### src/rtl/inst_fetch.sv
// Instruction fetch unit: issues one ROM request at a time, buffers the response
// for decode, and handles redirects, ROM timeouts and pc wrap-around.
module inst_fetch #(
   parameter logic [63:0] RESET_PC = 64'h0,
   parameter int unsigned TIMEOUT  = 64
) (
   input  logic        clk,
   input  logic        rst,
   output logic        rom_ce,
   output logic [63:0] rom_addr,
   input  logic        rom_valid,
   input  logic [31:0] rom_inst,
   input  logic        redirect,
   input  logic [63:0] redirect_pc,
   output logic        id_valid,
   input  logic        id_ready,
   output logic [63:0] id_pc,
   output logic [31:0] id_inst,
   output logic        fetch_err
);

   localparam int unsigned CNT_W = 16;
   localparam logic [CNT_W-1:0] TIMEOUT_C = CNT_W'(TIMEOUT);
   localparam logic [63:0] RESET_PC_A = RESET_PC & ~64'h3;

   localparam logic [2:0] S_REQ  = 3'd0;
   localparam logic [2:0] S_WAIT = 3'd1;
   localparam logic [2:0] S_HOLD = 3'd2;
   localparam logic [2:0] S_DROP = 3'd3;
   localparam logic [2:0] S_ERR  = 3'd4;

   logic [2:0]       state_q, state_d;
   logic [63:0]      pc_q, pc_d;
   logic [63:0]      rom_addr_q, rom_addr_d;
   logic [63:0]      id_pc_q, id_pc_d;
   logic [31:0]      id_inst_q, id_inst_d;
   logic [CNT_W-1:0] cnt_q, cnt_d;
   logic             id_valid_q, id_valid_d;
   logic             fetch_err_q, fetch_err_d;
   logic [CNT_W-1:0] cnt_inc_c;
   logic [63:0]      redir_pc_c;

   assign cnt_inc_c  = cnt_q + CNT_W'(1);
   assign redir_pc_c = redirect_pc & ~64'h3;

   // Next-state and datapath decisions; redirect overrides the sequential pc step.
   always_comb begin
      state_d   = state_q;
      pc_d      = pc_q;
      id_pc_d   = id_pc_q;
      id_inst_d = id_inst_q;
      cnt_d     = cnt_q;

      case (state_q)
         S_REQ: begin
            cnt_d   = '0;
            state_d = redirect ? S_DROP : S_WAIT;
         end
         S_WAIT: begin
            if (rom_valid) begin
               if (redirect) begin
                  state_d = S_REQ;
               end else begin
                  id_inst_d = rom_inst;
                  id_pc_d   = rom_addr_q;
                  state_d   = S_HOLD;
               end
            end else if (redirect) begin
               cnt_d   = '0;
               state_d = S_DROP;
            end else begin
               cnt_d = cnt_inc_c;
               if (cnt_inc_c == TIMEOUT_C) state_d = S_ERR;
            end
         end
         S_HOLD: begin
            if (redirect) begin
               state_d = S_REQ;
            end else if (id_ready) begin
               pc_d    = pc_q + 64'd4;
               state_d = S_REQ;
            end
         end
         S_DROP: begin
            if (rom_valid) begin
               state_d = S_REQ;
            end else begin
               cnt_d = cnt_inc_c;
               if (cnt_inc_c == TIMEOUT_C) state_d = S_ERR;
            end
         end
         S_ERR: begin
            state_d = S_ERR;
         end
         default: begin
            state_d = S_REQ;
         end
      endcase

      if (redirect && (state_q != S_ERR)) pc_d = redir_pc_c;

      // The request address is latched on the way into REQ and then held until the response.
      rom_addr_d  = (state_d == S_REQ) ? pc_d : rom_addr_q;
      id_valid_d  = (state_d == S_HOLD);
      fetch_err_d = (state_d == S_ERR);
   end

   always_ff @(posedge clk) begin
      if (rst) begin
         state_q     <= S_REQ;
         pc_q        <= RESET_PC_A;
         rom_addr_q  <= RESET_PC_A;
         id_pc_q     <= '0;
         id_inst_q   <= '0;
         cnt_q       <= '0;
         id_valid_q  <= 1'b0;
         fetch_err_q <= 1'b0;
      end else begin
         state_q     <= state_d;
         pc_q        <= pc_d;
         rom_addr_q  <= rom_addr_d;
         id_pc_q     <= id_pc_d;
         id_inst_q   <= id_inst_d;
         cnt_q       <= cnt_d;
         id_valid_q  <= id_valid_d;
         fetch_err_q <= fetch_err_d;
      end
   end

   // Request pulse decodes the state register so it fires in the first cycle out of reset.
   assign rom_ce    = (state_q == S_REQ) && !rst;
   assign rom_addr  = rom_addr_q;
   assign id_valid  = id_valid_q;
   assign id_pc     = id_pc_q;
   assign id_inst   = id_inst_q;
   assign fetch_err = fetch_err_q;

endmodule

### config.mk
export PLATFORM = asap7
export DESIGN_NAME = inst_fetch
export DESIGN_NICKNAME = d
export VERILOG_FILES = /design/src/rtl/inst_fetch.sv
export SDC_FILE = /design/constraint.sdc
export NUM_CORES = 1
export LEC_CHECK = 0
export ABC_AREA = 1
export BUFFER_PORTS_ARGS = -buffer_cell BUFx3_ASAP7_75t_R
export CAP_MARGIN = 20
export CORE_AREA = 1.2 1.2 22.8 23
export CORNER = BC
export CTS_CLUSTER_DIAMETER = 30
export CTS_CLUSTER_SIZE = 20
export DETAILED_ROUTE_END_ITERATION = 7
export DIE_AREA = 0 0 24 24.2
export PLACE_DENSITY = 0.67
export SETUP_SLACK_MARGIN = 50.0
export SYNTH_ARGS = -nofsm -noshare
export SYNTH_HDL_FRONTEND = slang
export SYNTH_SLANG_ARGS = --single-unit
### constraint.sdc
# times in ps, capacitances in fF
create_clock -name clk -period 560 [get_ports clk]
set_input_delay 28 -clock clk [delete_from_list [all_inputs] [get_ports clk]]
set_output_delay 28 -clock clk [all_outputs]
set_load 0.5 [all_outputs]
==> results.md, run 1 <==
* Core Area at around 470 um2
* Share of synthesized flip-flops with an asynchronous set or reset at 0
* # IOs at 264
* Largest area contributor in the netlist: DFFHQNx1
* CP endpoint: rom_addr[46]$_SDFFE_PP0P_
* Placement Setup Slack at 162 ps
* Final period util at 0.691
* Mapped Nets at 1679
* Mapped Area at 207 um2
* Layout cell share with drive strength beyond 1 at 0.472
* Final Cell Area at 243 um2
* Critical path buffers and inverters at 2
* Reg2reg setup slack at approximately 170 ps
* Final wirelength at 4490 um
* Worst EP required at 609 ps
* Yosys cell types at 37
* Yosys warns at 1
* WP depth at 15
* Dpl cells at 1927
* Clock transition at path regs at 14 ps
* Final setup viols at 0
* Grt total ovfl at 0
* FMAX at 2590 MHz
* CP endpoint kind: flop
* Avg Cell Area, Syn at 0.131 um2
* Cell Count, Final, Fillers Out at 2077
* Cell count after synthesis at 1578
* Die footprint at 581 um2
* Most frequent cells in the layout: BUFx3 (270), INVx1 (247), DFFHQNx1 (244)
* Post_cts resized at 0
* Seq/Total Area, Yosys at 0.344
* Final WS setup at 173 ps
* Crit path DAT at 436 ps
* Die H at approximately 24 um
* Vias in the first global route at 13400
* Max-slew headroom at 0.138
* Critical path peak fanout at 17
* Max-Cap Viols at 0
* Post-route ant nets at 0
* Startpoint types: flop
* First DRT Iteration DRCs at 209
* Total clock sinks at approximately 240
* Vias per Instance at a little under 7
* Max clock buf depth at 3
* Leak Pwr at 165 nW
* Layout Skew at around 6.8 ps
* Primary FF master, synth: DFFHQNx1
* Skew-Pair Late Insertion Delay at 66 ps
* Period minus WS final at 387 ps
* Reg2reg start: cnt_q[1]$_SDFFE_PP0P_
* Hold Crit Class: primary input to flop
* Status: finished clean
* Starting Density at 0.444
* Post-synth top area share at 0.344
* Max Slew Vio Count at 0
* Slowest stage cell, crit path: NOR3x2
* CTS buffer count at 16
* Vias after detailed routing at 14200
* Fin Setup TNS at 0 ps
* Critical path cell sequence: NOR2x2 > NAND2x2 > NOR2x2 > NAND2x2 > NOR2x2 > INVx2 > NAND2x2 > NAND2x2 > NOR2x2 > NAND2x1 > OAI21x1 > NOR3x2 > BUFx3 > NAND3x2 > AOI21x1
* Area grow syn2layout at 17.7%
* Yosys reg bits at 244
* PwrDens at between 6000 and 7000 nW/um2
* I/O Buffers at 261
* RSZ-0062 raised after global routing: false
* Top cell family by delay on the critical path: simple AND/OR/NAND/NOR gates
* # nets final at 2018
* Aggregate global-route resource usage at 0.0920
* Largest net degree at the start of global routing at 98
* Synth area leaders: DFFHQNx1 (34%), OA21x2 (9.8%), NAND3x2 (8.7%)
* First-pass GRT wire length at 7030 um
* Worst-Margin Slew at 276 ps
* WL/cell at 2.16 um
* Slowest stage delay, CP at 64 ps
* First-pass DRT Iterations at 3
* Placement Cell Area at 228 um2
* Post-DP HPWL at 3270 um
* Ant diodes at 0
* H-tree depth at 1
* Commonest non-fill, non-tap cell in the layout: BUFx3
* Final GP Congestion at 0.552
* DRC Markers at 0
* Hold Vio Cnt, Final at 0
* Clock Root Buffer: BUFx8
* Worst Setup SP: cnt_q[1]$_SDFFE_PP0P_
* Die width at about 24 um
* R2R Path End: rom_addr[46]$_SDFFE_PP0P_
* CTS tree: done
* Critical path type: flop to flop
* R2R depth at 15
* Worst VDD drop at 3980 uV
* Site Rows at 80
[report_power, final]
part | total, mW | leakage, nW | switching [mW] | internal [mW]
Sequential | 0.740 | 39.9 | 0.0212 | 0.719
Combinational | 0.451 | 120 | 0.262 | 0.189
Clock | 0.495 | 5.23 | 0.239 | 0.256
[worst min path at each step]
stage / from / endpoint / slack [ps] / cells after the start
finish: rst / rom_addr[63]$_SDFFE_PP0P_ / 0.1 / 2
global route: redirect_pc[5] / pc_q[5]$_SDFF_PP0_ / 0.3 / 3
CTS: redirect_pc[7] / rom_addr[7]$_SDFFE_PP0P_ / 0.04 / 4
detailed placement: rom_inst[13] / id_inst[13]$_SDFFE_PP0P_ / 44 / 2
global placement: rom_inst[25] / id_inst[25]$_SDFFE_PP0P_ / 44 / 2
floorplan: rom_inst[0] / id_inst[0]$_SDFFE_PP0P_ / 34 / 1
[registers in the layout, indices dropped and copies added, names as in the netlist]
| name | cells |
|---|---|
| cnt_q | 16 |
| id_inst | 32 |
| id_pc | 64 |
| id_valid | 1 |
| pc_q | 64 |
| rom_addr | 64 |
| state_q | 3 |
[layout make-up]
cell class | instances | area (um2)
fill | 2370 | 222
clock buffer | 17 | 5.02
tap | 160 | 4.67
multi-input combinational | 989 | 116
timing repair buffer | 411 | 34.8
sequential | 244 | 71.2
inverter | 255 | 11.3
clock inverter | 1 | 0.219
[routing by layer]
layer | vias to the layer above | GRT usage | wire length, um
M1 | 5665 | - | -
M2 | 7704 | 0.223 | 1900
M3 | 610 | 0.178 | 2050
M4 | 179 | 0.0193 | 316
M5 | 0 | 0.0290 | 230
M6 | 0 | 0 | 0
M7 | - | 0 | 0
[through the flow]
stage / hold WS (ps) / power, mW / util
after floorplan: 33.6 / 1.11 / -
after global placement: 44.2 / 1.19 / 0.491
after detailed placement: 44.3 / 1.19 / 0.491
after CTS: 0.0389 / 1.69 / 0.522
after global routing: 0.267 / 1.73 / 0.523
final: 0.121 / 1.69 / 0.523
[cells by family (layout without fill, tap and decap cells)]
group | Yosys count | in the layout | synth area share
flip-flops | 244 | 244 | 0.344
AO/OA/AOI/OAI | 436 | 436 | 0.227
XOR/XNOR | 50 | 50 | 0.0388
buffers and inverters | 345 | 684 | 0.0948
AND/OR/NAND/NOR | 503 | 503 | 0.295
[synthesized netlist by cell type (2+ instances only)]
master    number
INVx1        250
DFFHQNx1     244
OA21x2       199
AND2x2       131
NOR2x1       110
AOI21x1      100
OAI21x1       78
BUFx2         74
NAND2x1       62
NAND3x2       62
AND3x1        56
AO21x1        42
XOR2x2        34
NAND3x1       26
AND4x1        15
XNOR2x2       15
NOR3x1        11
NOR2x2        10
NAND2x2        9
AO32x1         8
BUFx12f        6
BUFx6f         6
INVx2          5
OR4x1          5
AO22x1         3
OR3x1          3
BUFx5          2
OA211x2        2
OAI22x1        2
[what timing repair did]
| item | in CTS | in global routing |
|---|---|---|
| setup buffers | 0 | 0 |
| endpoints found under the hold margin | 92 | 1 |
| hold buffers | 130 | 1 |
Power figures use the tool's default switching activity.
==> inputs of run 2 (changes only) <==
--- a/config.mk
+++ b/config.mk
@@ -14,7 +14,7 @@
 export CTS_CLUSTER_SIZE = 20
 export DETAILED_ROUTE_END_ITERATION = 7
 export DIE_AREA = 0 0 24 24.2
-export PLACE_DENSITY = 0.67
+export PLACE_DENSITY = 0.69
 export SETUP_SLACK_MARGIN = 50.0
 export SYNTH_ARGS = -nofsm -noshare
 export SYNTH_HDL_FRONTEND = slang
==> constraint.sdc (replaced) <==
# times in ps, capacitances in fF
create_clock -name clk -period 353 [get_ports clk]
set_input_delay 17.65 -clock clk [delete_from_list [all_inputs] [get_ports clk]]
set_output_delay 17.65 -clock clk [all_outputs]
set_load 0.5 [all_outputs]
==> run 2 against run 1 <==
  * Power increased by 69%
  * Maximum frequency increased by 25%
  * Critical path depth increased by 2
  * Sequential share of layout area decreased by 2.0 points
  * Sequential power increased by 58%
  * Worst setup slack got worse by 130 ps
  * Routed wire length increased by 5.9%
  * Die area unchanged
  * Global-route usage increased by 0.21 points
  * Non-clock buffer count increased by 171
  * Via count increased by 6.6%
==> results.md, run 2 (synthesis results as in run 1) <==
* Max-Cap Viols at 0
* Total clock sinks at approximately 240
* Worst VDD drop at 6890 uV
* I/O Buffers at 261
* First-pass GRT wire length at 7250 um
* Post-DP HPWL at 3420 um
* Final period util at 0.874
* CTS buffer count at 16
* # IOs at 264
* Max-slew headroom at 0.352
* Multi-input logic area at 116 um2
* Crit path DAT at approximately 370 ps
* Sw frac at 0.305
* Die footprint at 581 um2
* Slowest stage cell, crit path: DFFHQNx1
* Placement Cell Area at 230 um2
* FMAX at 3240 MHz
* Clock Root Buffer: BUFx8
* Length of routed wiring on M2 at around 1900 um
* Worst EP required at 412 ps
* Critical path type: flop to flop
* Vias after detailed routing at roughly 15000
* Worst Setup SP: cnt_q[1]$_SDFFE_PP0P_
* Period minus WS final at 309 ps
* Largest net degree at the start of global routing at 60
* Status: finished clean
* Max Slew Vio Count at 0
* Commonest non-fill, non-tap cell in the layout: BUFx3
* WL/cell at around 2.1 um
* Core Area at 465 um2
* Worst-Margin Slew at 207 ps
* Final Cell Area at 262 um2
* M3 Wirelength at 2290 um
* CP endpoint kind: flop
* # nets final at roughly 2200
* Layout cell share with drive strength beyond 1 at 0.517
* Die H at 24.2 um
* Startpoint types: flop
* Critical path cell sequence: NOR2x2 > BUFx6f > NAND3x2 > BUFx6f > NOR2x2 > INVx2 > NAND2x2 > NAND2x2 > NOR2x2 > NAND2x2 > OAI21x1 > NAND2x1 > AOI21x1 > BUFx12 > BUFx12f > NAND3x2 > AOI21x1
* Final wirelength at 4760 um
* CTS tree: done
* First-pass DRT Iterations at 4
* Vias in the first global route at between 10000 and 15000
* Final GP Congestion at around 0.56
* Area grow syn2layout at 26.6%
* Vias per Instance at roughly 6.7
* Combinational power share at 0.315
* Reg2reg start: cnt_q[1]$_SDFFE_PP0P_
* Hold Vio Cnt, Final at 0
* Critical path peak fanout at 14
* Reg power frac at 0.411
* Pint at 1.99 mW
* Site Rows at 80
* Net Sw Power at 0.872 mW
* Skew-Pair Late Insertion Delay at 66 ps
* Ant diodes at 0
* First DRT Iteration DRCs at 189
* Clock transition at path regs at 14 ps
* Aggregate global-route resource usage at 0.0941
* Starting Density at 0.444
* Hold Crit Class: primary input to flop
* Register area at slightly above 70 um2
* Clock share of power at 0.274
* Post-route ant nets at 0
* Most frequent cells in the layout: BUFx3 (308), INVx1 (248), DFFHQNx1 (243)
* DRC Markers at 0
* Die width at roughly 24 um
* Layout Skew at 7.10 ps
* Leak Pwr at 181 nW
* RSZ-0062 raised after global routing: true
* Fin Setup TNS at 0 ps
* Min-Delay Startpoint: redirect_pc[2]
* Routed length on M4 at between 300 and 400 um
* Fill count at 2299
* H-tree depth at 1
* PwrDens at 10900 nW/um2
* Max clock buf depth at 3
* Grt total ovfl at 0
* Final setup viols at 0
* Slowest stage delay, CP at between 40 and 50 ps
run 2: cell types whose count changed in the layout (fill, tap and decap cells not counted), sizes merged:
cell | before | now
INV | 256 | 257
BUF | 428 | 599
run 2: through the flow:
step	hold slack (ps)	util	power, mW	cells	worst slack (ps)
final	3.14	0.562	2.86	2249	44.3
after CTS	0.0416	0.543	2.74	2189	49.8
after global routing	0.353	0.562	2.94	2249	39.3
after detailed placement	33.9	0.495	1.90	1946	37.2
after floorplan	23.2	-	1.76	1578	68.8
after global placement	33.9	0.495	1.90	1946	39.2
run 2: cell type report:
class / instances / share of cell area
multi-input cells: 989 / 0.445
flip-flops and latches: 244 / 0.272
repair buffers: 582 / 0.202
inverters: 255 / 0.0432
clock buffers: 17 / 0.0192
well taps: 160 / 0.0178
clock inverters: 1 / 0.000836
repair inverters: 1 / 0.000167
run 2: repair_timing:
action | in CTS | in global routing
setup buffers | 6 | 51
cloned | 0 | 8
pin swaps | 3 | 19
hold buffers | 219 | 1
gates resized for setup | 18 | 58
hold endpoints to repair | 143 | 1
setup endpoints to repair | 63 | 64
run 2: worst paths after layout:
check | end | slack, ps | cells past startpoint
worst max register to register | rom_addr[53]$_SDFFE_PP0P_ | 44 | 17
worst max-delay path | rom_addr[53]$_SDFFE_PP0P_ | 44 | 17
worst min-delay path | pc_q[2]$_SDFF_PP0_ | 3 | 4
worst min register to register | rom_addr[24]$_SDFFE_PP0P_ | 46 | 3
run 2: power groups by stage:
stage	clock [mW]	combinational [mW]	sequential, mW
2_1_floorplan	0	0.558	1.20
3_3_place_gp	0	0.693	1.21
3_5_place_dp	0	0.697	1.21
4_1_cts	0.793	0.769	1.18
5_1_grt	0.824	0.937	1.18
6_report	0.783	0.900	1.17
run 2: critical path: cells and delay by family, from the launching register on:
kind | cells | cell delay, ps
compound gates | 3 | 37
buf+inv | 5 | 89
simple gates | 9 | 111
flops | 1 | 45
run 2: layer usage:
layer  vias to the layer above  track usage  share of wire
M3                         676        0.188           0.48
M7                           -            0              0
M1                        6012            -              -
M4                         170       0.0191          0.070
M2                        8238        0.228           0.41
M5                           0       0.0232          0.041
M6                           0            0              0
==> inputs of run 3 (changes only) <==
--- a/config.mk
+++ b/config.mk
@@ -8,13 +8,13 @@
 export ABC_AREA = 1
 export BUFFER_PORTS_ARGS = -buffer_cell BUFx3_ASAP7_75t_R
 export CAP_MARGIN = 20
-export CORE_AREA = 1.2 1.2 22.8 23
+export CORE_AREA = 1.2 1.2 21.3 21.5
 export CORNER = BC
 export CTS_CLUSTER_DIAMETER = 30
 export CTS_CLUSTER_SIZE = 20
 export DETAILED_ROUTE_END_ITERATION = 7
-export DIE_AREA = 0 0 24 24.2
-export PLACE_DENSITY = 0.69
+export DIE_AREA = 0 0 22.5 22.7
+export PLACE_DENSITY = 0.78
 export SETUP_SLACK_MARGIN = 50.0
 export SYNTH_ARGS = -nofsm -noshare
 export SYNTH_HDL_FRONTEND = slang
==> run 3 against run 2 <==
  * Clock power down 31%
  * Maximum frequency is 0.56% higher
  * The run now ends with hold timing unresolved
  * Count of clock-buffer cells in the layout unchanged
  * Non-clock buffer count rose by 1
==> results.md, run 3 (synthesis results as in run 1) <==
* Status: finished, violations left
* Failing checks: hold timing
* Worst EP required at 409 ps
* Layout cell share with drive strength beyond 1 at 0.517
* Core Area at around 400 um2
* Aggregate global-route resource usage at 0.108
* PwrDens at 10000 nW/um2
* Critical path type: flop to flop
* Hold Crit Class: primary input to flop
* Max-slew headroom at 0.471
* Period minus WS final at between 300 and 400 ps
* Slowest stage delay, CP at approximately 47 ps
* Final Cell Area at between 200 and 300 um2
* Starting Density at 0.517
* RSZ-0062 raised after global routing: true
* Leak Pwr at 177 nW
* Fill count at 1929
* Skew-Pair Late Insertion Delay at 72 ps
* Top cell family by delay on the critical path: simple AND/OR/NAND/NOR gates
* CTS tree: done
* Net Sw Power at 0.826 mW
* Vias after detailed routing at between 15000 and 20000
* Slowest stage cell, crit path: DFFHQNx1
* Final GP Congestion at about 0.57
* Worst-Margin Slew at 169 ps
* First DRT Iteration DRCs at 238
* Clock Root Buffer: BUFx4
* Commonest non-fill, non-tap cell in the layout: BUFx3
* # IOs at 264
* WHS at -0.432 ps
* Critical path cell sequence: NOR2x2 > NAND2x2 > NOR2x2 > NAND2x2 > BUFx3 > OAI21x1 > NAND2x1 > NAND3x1 > BUFx3 > NOR2x1 > AOI21x1 > NAND3x2 > BUFx10 > OAI21x1 > AOI21x1
* Max Slew Vio Count at 0
* Site Rows at 74
* Vias in the first global route at ~14000
* Clock share of power at 0.210
* Max-Cap Viols at 0
* Placement Cell Area at 230 um2
* Fin Setup TNS at 0 ps
* Die footprint at between 500 and 600 um2
* Pint at 1.76 mW
* I/O Buffers at 261
* WL/cell at 2.10 um
* Sw frac at 0.320
* Cell Count, Final, Fillers Out at roughly 2200
* Area grow syn2layout at 25.0%
* # nets final at between 2000 and 2500
* Vias per Instance at 6.81
* CP endpoint kind: flop
* Die width at 22.5 um
* Post-DP HPWL at 3290 um
* Largest net degree at the start of global routing at between 90 and 100
* Grt total ovfl at 0
* Clock transition at path regs at approximately 22 ps
* Die H at 22.7 um
* Max clock buf depth at 3
* Total clock sinks at 244
* Ant diodes at 0
* Combinational power share at 0.338
* DRC Markers at 0
* H-tree depth at 1
* First-pass GRT wire length at 7310 um
* Layout Skew at 6.73 ps
* First-pass DRT Iterations at 4
* Critical path buffers and inverters at 3
* Hold Vio Cnt, Final at 1
* FMAX at between 3000 and 4000 MHz
* Startpoint types: flop
* Post-route ant nets at 0
* Critical path peak fanout at 20
* Final wirelength at 4690 um
* Final period util at 0.870
* Most frequent cells in the layout: BUFx3 (290), INVx1 (247), BUFx2 (247)
* Crit path DAT at around 360 ps
* Final setup viols at 0
* Reg power frac at 0.452
* CTS buffer count at 16
* Worst VDD drop at 4390 uV
* Dpl cells at 1926
[run 3: worst min-delay path, cell delays in order]
cell and delay, ps:
BUFx2 11, BUFx3 11, BUFx2 12, NOR2x1 7
AOI21x1 9, AND2x2 16
[run 3: final timing paths]
kind / startpoint / end / slack [ps] / cells past startpoint
setup reg to reg: cnt_q[1]$_SDFFE_PP0P_ / rom_addr[46]$_SDFFE_PP0P_ / 46 / 15
hold / removal: redirect_pc[60] / pc_q[60]$_SDFF_PP0_ / -0.4 / 6
setup / recovery: cnt_q[1]$_SDFFE_PP0P_ / rom_addr[46]$_SDFFE_PP0P_ / 46 / 15
hold reg to reg: rom_addr[10]$_SDFFE_PP0P_ / rom_addr[10]$_SDFFE_PP0P_ / 47 / 3
[run 3: cell type report]
type / count / area [um2] / area share
clock buffers: 17 / 2.76 / 0.0107
well taps: 148 / 4.32 / 0.0167
clock inverters: 1 / 0.219 / 0.000846
flip-flops and latches: 244 / 71.2 / 0.275
repair buffers: 583 / 52.3 / 0.202
inverters: 255 / 11.3 / 0.0438
multi-input cells: 989 / 116 / 0.450
[run 3: stage by stage]
step / setup slack (ps) / hold slack [ps] / power, mW / util
after global placement: 42.6 / 33.8 / 1.90 / 0.574
final: 46.0 / -0.432 / 2.58 / 0.646
after global routing: 36.8 / 0.369 / 2.66 / 0.646
after floorplan: 68.8 / 23.2 / 1.76 / -
after CTS: 50.1 / 0.0131 / 2.49 / 0.627
after detailed placement: 39.4 / 33.9 / 1.90 / 0.574
[run 3: repair_timing]
item | 4_1_cts | 5_1_grt
pin swaps | 2 | 15
hold buffers | 247 | 0
resized for setup | 9 | 61
setup buffers | 2 | 38
cloned | 0 | 6
hold endpoints to repair | 167 | 0
endpoints found under the setup margin | 56 | 64
[run 3: power groups by stage]
stage / registers [mW] / clock network [mW] / logic [mW]
after floorplan: 1.20 / 0 / 0.558
after CTS: 1.17 / 0.551 / 0.765
after global routing: 1.17 / 0.579 / 0.908
after detailed placement: 1.21 / 0 / 0.697
final: 1.17 / 0.544 / 0.873
after global placement: 1.21 / 0 / 0.692
[run 3: metal layers]
metal | track usage | wire, um | vias up
M2 | 0.260 | 1860 | 8235
M5 | 0.0259 | 199 | 2
M1 | - | - | 6007
M7 | 0 | 0 | -
M3 | 0.219 | 2260 | 801
M4 | 0.0185 | 377 | 181
M6 | 0 | 1 | 0
